`src/rtl/status_reporter.sv`:
```
// Serialises one 32-bit status word as 4 UART bytes, MSB byte first, 8N1, LSB bit first.
// Optional build macro STATUS_REPORTER_CHECKSUM_EN appends an XOR checksum byte.
module status_reporter #(
  parameter int unsigned BAUD_CYCLES   = 434,
  parameter int unsigned IDLE_GAP_BITS = 0
) (
  input  logic        i_clk,
  input  logic        i_rst,
  input  logic        i_stb,
  input  logic [31:0] i_data,
  output logic        o_ready,
  output logic        o_done,
  output logic        o_uart_tx
);

`ifdef STATUS_REPORTER_CHECKSUM_EN
  localparam int unsigned N_BYTES = 5;
`else
  localparam int unsigned N_BYTES = 4;
`endif
  localparam int unsigned SHW = N_BYTES * 8;
  localparam int unsigned CW  = $clog2(BAUD_CYCLES);

  localparam logic [CW-1:0] CNT_LAST  = CW'(BAUD_CYCLES - 1);
  localparam logic [CW-1:0] CNT_PRE   = CW'(BAUD_CYCLES - 2);
  localparam logic [3:0]    GAP_LAST  = 4'(IDLE_GAP_BITS - 1);
  localparam logic [2:0]    BYTE_LAST = 3'(N_BYTES - 1);
  localparam logic          HAS_GAP   = (IDLE_GAP_BITS != 0);

  typedef enum logic [2:0] {
    S_IDLE,
    S_START,
    S_DATA,
    S_STOP,
    S_GAP
  } state_t;

  state_t         state;
  logic [CW-1:0]  baud_cnt;
  logic [2:0]     bit_idx;
  logic [2:0]     byte_idx;
  logic [3:0]     gap_cnt;
  logic [SHW-1:0] shreg;
  logic [SHW-1:0] load_word;
  logic [7:0]     cur_byte;
  logic           bit_end;
  logic           last_bit_time;
  logic           finish_now;

`ifdef STATUS_REPORTER_CHECKSUM_EN
  assign load_word = {i_data, i_data[31:24] ^ i_data[23:16] ^ i_data[15:8] ^ i_data[7:0]};
`else
  assign load_word = i_data;
`endif

  assign cur_byte = shreg[SHW-1 -: 8];
  assign bit_end  = (baud_cnt == CNT_LAST);

  // Finishing one cycle early lets o_ready/o_done coincide with the final bit-time cycle,
  // so a new word accepted on the next edge starts its start bit with no idle gap.
  assign last_bit_time = (byte_idx == BYTE_LAST) &&
                         (((state == S_STOP) && !HAS_GAP) ||
                          ((state == S_GAP) && (gap_cnt == GAP_LAST)));
  assign finish_now    = last_bit_time && (baud_cnt == CNT_PRE);

  always_ff @(posedge i_clk or posedge i_rst) begin
    if (i_rst) begin
      state     <= S_IDLE;
      baud_cnt  <= '0;
      bit_idx   <= '0;
      byte_idx  <= '0;
      gap_cnt   <= '0;
      shreg     <= '0;
      o_ready   <= 1'b1;
      o_done    <= 1'b0;
      o_uart_tx <= 1'b1;
    end else begin
      o_done <= 1'b0;
      if (state != S_IDLE) begin
        baud_cnt <= bit_end ? '0 : baud_cnt + CW'(1);
      end

      if (finish_now) begin
        state    <= S_IDLE;
        baud_cnt <= '0;
        byte_idx <= '0;
        o_ready  <= 1'b1;
        o_done   <= 1'b1;
      end else begin
        case (state)
          S_IDLE: begin
            if (i_stb) begin
              shreg     <= load_word;
              byte_idx  <= '0;
              baud_cnt  <= '0;
              o_ready   <= 1'b0;
              o_uart_tx <= 1'b0;
              state     <= S_START;
            end
          end
          S_START: begin
            if (bit_end) begin
              bit_idx   <= '0;
              o_uart_tx <= cur_byte[0];
              state     <= S_DATA;
            end
          end
          S_DATA: begin
            if (bit_end) begin
              if (bit_idx == 3'd7) begin
                o_uart_tx <= 1'b1;
                shreg     <= {shreg[SHW-9:0], 8'h00};
                state     <= S_STOP;
              end else begin
                bit_idx   <= bit_idx + 3'd1;
                o_uart_tx <= cur_byte[bit_idx + 3'd1];
              end
            end
          end
          S_STOP: begin
            if (bit_end) begin
              if (HAS_GAP) begin
                gap_cnt <= '0;
                state   <= S_GAP;
              end else begin
                byte_idx  <= byte_idx + 3'd1;
                o_uart_tx <= 1'b0;
                state     <= S_START;
              end
            end
          end
          S_GAP: begin
            if (bit_end) begin
              if (gap_cnt == GAP_LAST) begin
                byte_idx  <= byte_idx + 3'd1;
                o_uart_tx <= 1'b0;
                state     <= S_START;
              end else begin
                gap_cnt <= gap_cnt + 4'd1;
              end
            end
          end
          default: begin
            state     <= S_IDLE;
            o_ready   <= 1'b1;
            o_uart_tx <= 1'b1;
          end
        endcase
      end
    end
  end

endmodule

```
`config.mk`:
```
export PLATFORM = asap7
export DESIGN_NAME = status_reporter
export DESIGN_NICKNAME = d
export VERILOG_FILES = /design/src/rtl/status_reporter.sv
export SDC_FILE = /design/constraint.sdc
export NUM_CORES = 1
export LEC_CHECK = 0
export BUFFER_PORTS_ARGS = -buffer_cell BUFx2_ASAP7_75t_R
export CORE_ASPECT_RATIO = 2
export CORE_MARGIN = 1
export CORE_UTILIZATION = 55
export CORNER = WC
export DETAILED_ROUTE_END_ITERATION = 8
export GPL_TIMING_DRIVEN = 0
export PLACE_DENSITY = 0.77
export SLEW_MARGIN = 25
export SYNTH_ARGS = -nofsm -noshare
export SYNTH_HDL_FRONTEND = slang
export SYNTH_SLANG_ARGS = --single-unit
```
`constraint.sdc`:
```
# times in ps, capacitances in fF
create_clock -name i_clk -period 1160 [get_ports i_clk]
set_clock_uncertainty 15 [all_clocks]
set_input_delay 232 -clock i_clk [delete_from_list [all_inputs] [get_ports i_clk]]
set_output_delay 232 -clock i_clk [all_outputs]
set_load 2 [all_outputs]
```
==> results.cfg <==
[run_status]
status = finished clean

[place]
port_buffers = 37
post_detail_place_hpwl_um = 694.6
dpl_cell_area_um2 = 52.60
place_congestion = 0.5657

[power]
power_report.internal_total_mw = 0.08462
power_density_nw_per_um2 = 2325
power.switching_fraction = 0.3151
switchingPower_mw = 0.03917
power.ir.vdd_worst_uv = 810.1
power.combinational.fraction = 0.331
clock_power_frac = 0.181
total_chip_power_mw = 0.1243
power_frac_seq = 0.488
p_leak_nw = 506.1

[min_path]
timing.hold.worst_endpoint = shreg[17]$_DFFE_PP0P_
timing.hold.worst_path_depth = 1
min-delay-path-class = reg2reg
hold_path_startpoint = shreg[17]$_DFFE_PP0P_

[clock_network]
tritoncts = built
post-cts-setup-buffer-count = 0
cts_buffers = 5
worst_skew_pair.late_latency_ps = 85
cts_resized = 0
cts_num_sinks = 52
register_clock_pin_slew_on_the_reported_worst_setup_and_hold_paths_ps = 42
worst_case_clock_buffer_depth = 2
clk_root_buffer_cell = BUFx4_ASAP7_75t_R
post_cts_hold_buffer_count = 0
htree_levels = 2

[sta]
timing.final.crit_period_ps = 483.2
worst_slew_margin_rel = 0.6594
worst-slew-pin-transition_ps = 109.0
max_clock_freq_mhz = 2070
setup-violations-final = 0
finalMaxSlewViolations = 0
rsz0062_at_grt = false
setup_tns_ps = 0
period_share = 0.4166
finalHoldViolations = 0

[yosys]
synth_adder_area_share = 0
synthesis.instances = 322
synth_top_area_share = 0.4436
ff_latch_count_synth = 52
synthXorXnorAreaFrac = 0.007218
mappedNetlistArea_um2 = 44.44
ys.flop_type = DFFASRHQNx1_ASAP7_75t_R
ys_types = 29
synth_comb_area_leader = compound AO/OA/AOI/OAI gates
ys.warnings.count = 1
synth_compound_area_frac = 0.2877
synth_area_leader_cell = DFFASRHQNx1_ASAP7_75t_R
synth_simple_gate_area_share = 0.1873
synthMostInstantiatedCell = DFFASRHQNx1_ASAP7_75t_R
asyncSetResetFlopFracSynth = 1.000
ys_top_cells_by_area = DFFASRHQNx1_ASAP7_75t_R 44%, AO21x1_ASAP7_75t_R 9.1%, AOI21x1_ASAP7_75t_R 7.1%
synthesized_area_per_cell_um2 = 0.1380
top_cell_types_by_occurrence_after_synthesis = 52 x DFFASRHQNx1_ASAP7_75t_R, 46 x AO21x1_ASAP7_75t_R, 34 x NOR2x1_ASAP7_75t_R
yosysSeqAreaShare = 0.4436

[setup_path]
critPathArrivalTime_ps = 528
end_kind = register
timing.critical_path.required_ps = 1205
worst_setup_path_class = reg2reg
crit_slowest_cell = DFFASRHQNx1_ASAP7_75t_R
worst_path_buffer_plus_inverter_count = 2
cells_along_the_critical_path = OR3x1 > OR2x2 > AO21x1 > BUFx2 > BUFx2 > OA21x2 > AOI21x1
r2r_setup_slack_ps = 677
timing.reg2reg.worst_path_depth = 7
reg2reg_to = shreg[30]$_DFFE_PP0P_
timing.critical_path.fanout_max = 10
worstSetupStartpointType = register
critical_path.reg2reg.startpoint = bit_idx[1]$_DFFE_PP0P_
cp_top_family = flip-flops
cp_common_cell = BUFx2_ASAP7_75t_R
critical_path.max_stage_delay_ps = 128

[die]
num_io_pins = 38
start_util = 0.5663
rows = 46
die-height_um = 14.71
design.core.area_um2 = 78.47
die_area_um2 = 122.9
die_x_um = 8.356

[grt]
grt_pass1_wl_um = 1433
grt_max_degree = 24
groute.usage.overall = 0.09246
gr-total-overflow = 0
grt_pass1_vias = 3125

[job]
max-cap-violations = 0

[finish]
syn_to_final_growth_pct = 20.31
num_antenna_cells = 0
finish.instance_area_um2 = 53.46
finish.net_count = 454
layout-drive-gt1-share = 0.2786

[route]
dr.pass1.iters = 3
detail_route.wirelength_um = 869
avgRoutedWirePerCell_um = 1.697
route.vias.total = 3173
routed_via_density = 6.197
antenna_violating_nets_post_route = 0
drt_drc_violations_left = 0
drt-initial-drc-count = 24
## sequential cells by signal, indices dropped and copies added (netlist names)
register	cells
bit_idx	3
state	2
byte_idx	3
o_done	1
o_uart_tx	1
o_ready	1
shreg	32
baud_cnt	9
## cell families (layout without fill, tap and decap cells)
kind of cell	Yosys count	after routing
AOI/OAI and AO/OA	121	121
and+or+nand+nor	91	91
buffers and inverters	55	102
DFF	52	52
xor gates and xnor gates	2	2
other	1	52
## through the flow
| stage | hold WS, ps | setup WS (ps) | instances | utilization |
|---|---|---|---|---|
| detailed placement | 67.41 | 620.6 | 504 | 0.6704 |
| finish | 66.72 | 676.8 | 512 | 0.6813 |
| CTS | 66.74 | 674.5 | 512 | 0.6813 |
| floorplan | 63.86 | 590.7 | 373 | - |
| global route | 69.48 | 661.4 | 512 | 0.6813 |
| global placement | 66.62 | 474.5 | 502 | 0.6633 |
## cell type report
type	count	area, µm²
buffer	23	1.852
clock buffer	7	0.7873
clock inverter	1	0.07290
fill	466	25.00
inverter	32	1.429
multi-input combinational	214	21.43
sequential	52	19.71
tap	92	2.683
tie	52	2.274
timing repair buffer	39	3.222
## per-layer routing
| layer | track usage | wire (µm) | up-vias |
|---|---|---|---|
| M1 | - | - | 1245 |
| M2 | 0.1658 | 266 | 1739 |
| M3 | 0.2229 | 508 | 157 |
| M4 | 0.02031 | 55 | 32 |
| M5 | 0.03525 | 39 | 0 |
| M6 | 0 | 0 | 0 |
| M7 | 0 | 0 | - |
## power groups by stage
stage          Clock, mW  Combinational, mW  Sequential [mW]
2_1_floorplan          0             0.0352           0.0604
3_5_place_dp           0             0.0408           0.0618
6_report          0.0225             0.0412           0.0606
3_3_place_gp           0             0.0399           0.0616
5_1_grt           0.0242             0.0432           0.0613
4_1_cts           0.0230             0.0411           0.0606
## layout by cell type, fill, tap and decap left out, types with 3 or more instances in the layout
cell type,Yosys,layout
BUFx4_ASAP7_75t_R,0,5
TIEHIx1_ASAP7_75t_R,1,52
AND2x2_ASAP7_75t_R,6,6
OR3x1_ASAP7_75t_R,10,10
AND3x1_ASAP7_75t_R,5,5
AND4x1_ASAP7_75t_R,11,11
OR2x2_ASAP7_75t_R,3,3
AOI21x1_ASAP7_75t_R,27,27
OA211x2_ASAP7_75t_R,4,4
INVx1_ASAP7_75t_R,32,31
AO21x1_ASAP7_75t_R,46,46
OA21x2_ASAP7_75t_R,27,27
NAND2x1_ASAP7_75t_R,13,13
BUFx2_ASAP7_75t_R,19,57
OAI21x1_ASAP7_75t_R,7,7
OR4x1_ASAP7_75t_R,6,6
DFFASRHQNx1_ASAP7_75t_R,52,52
NOR2x1_ASAP7_75t_R,34,34
## worst max-delay path by stage
stage               depth (start not counted)               endpoint                   start
global route                                7  shreg[10]$_DFFE_PP0P_  bit_idx[1]$_DFFE_PP0P_
floorplan                                   1    o_ready$_DFFE_PP1P_                   i_rst
global placement                            2  o_uart_tx$_DFFE_PP1P_                   i_rst
CTS                                         7  shreg[18]$_DFFE_PP0P_  bit_idx[1]$_DFFE_PP0P_
detailed placement                          7  shreg[25]$_DFFE_PP0P_                   i_stb
finish                                      7  shreg[30]$_DFFE_PP0P_  bit_idx[1]$_DFFE_PP0P_
Note: power is estimated with default switching activity, not from simulation.
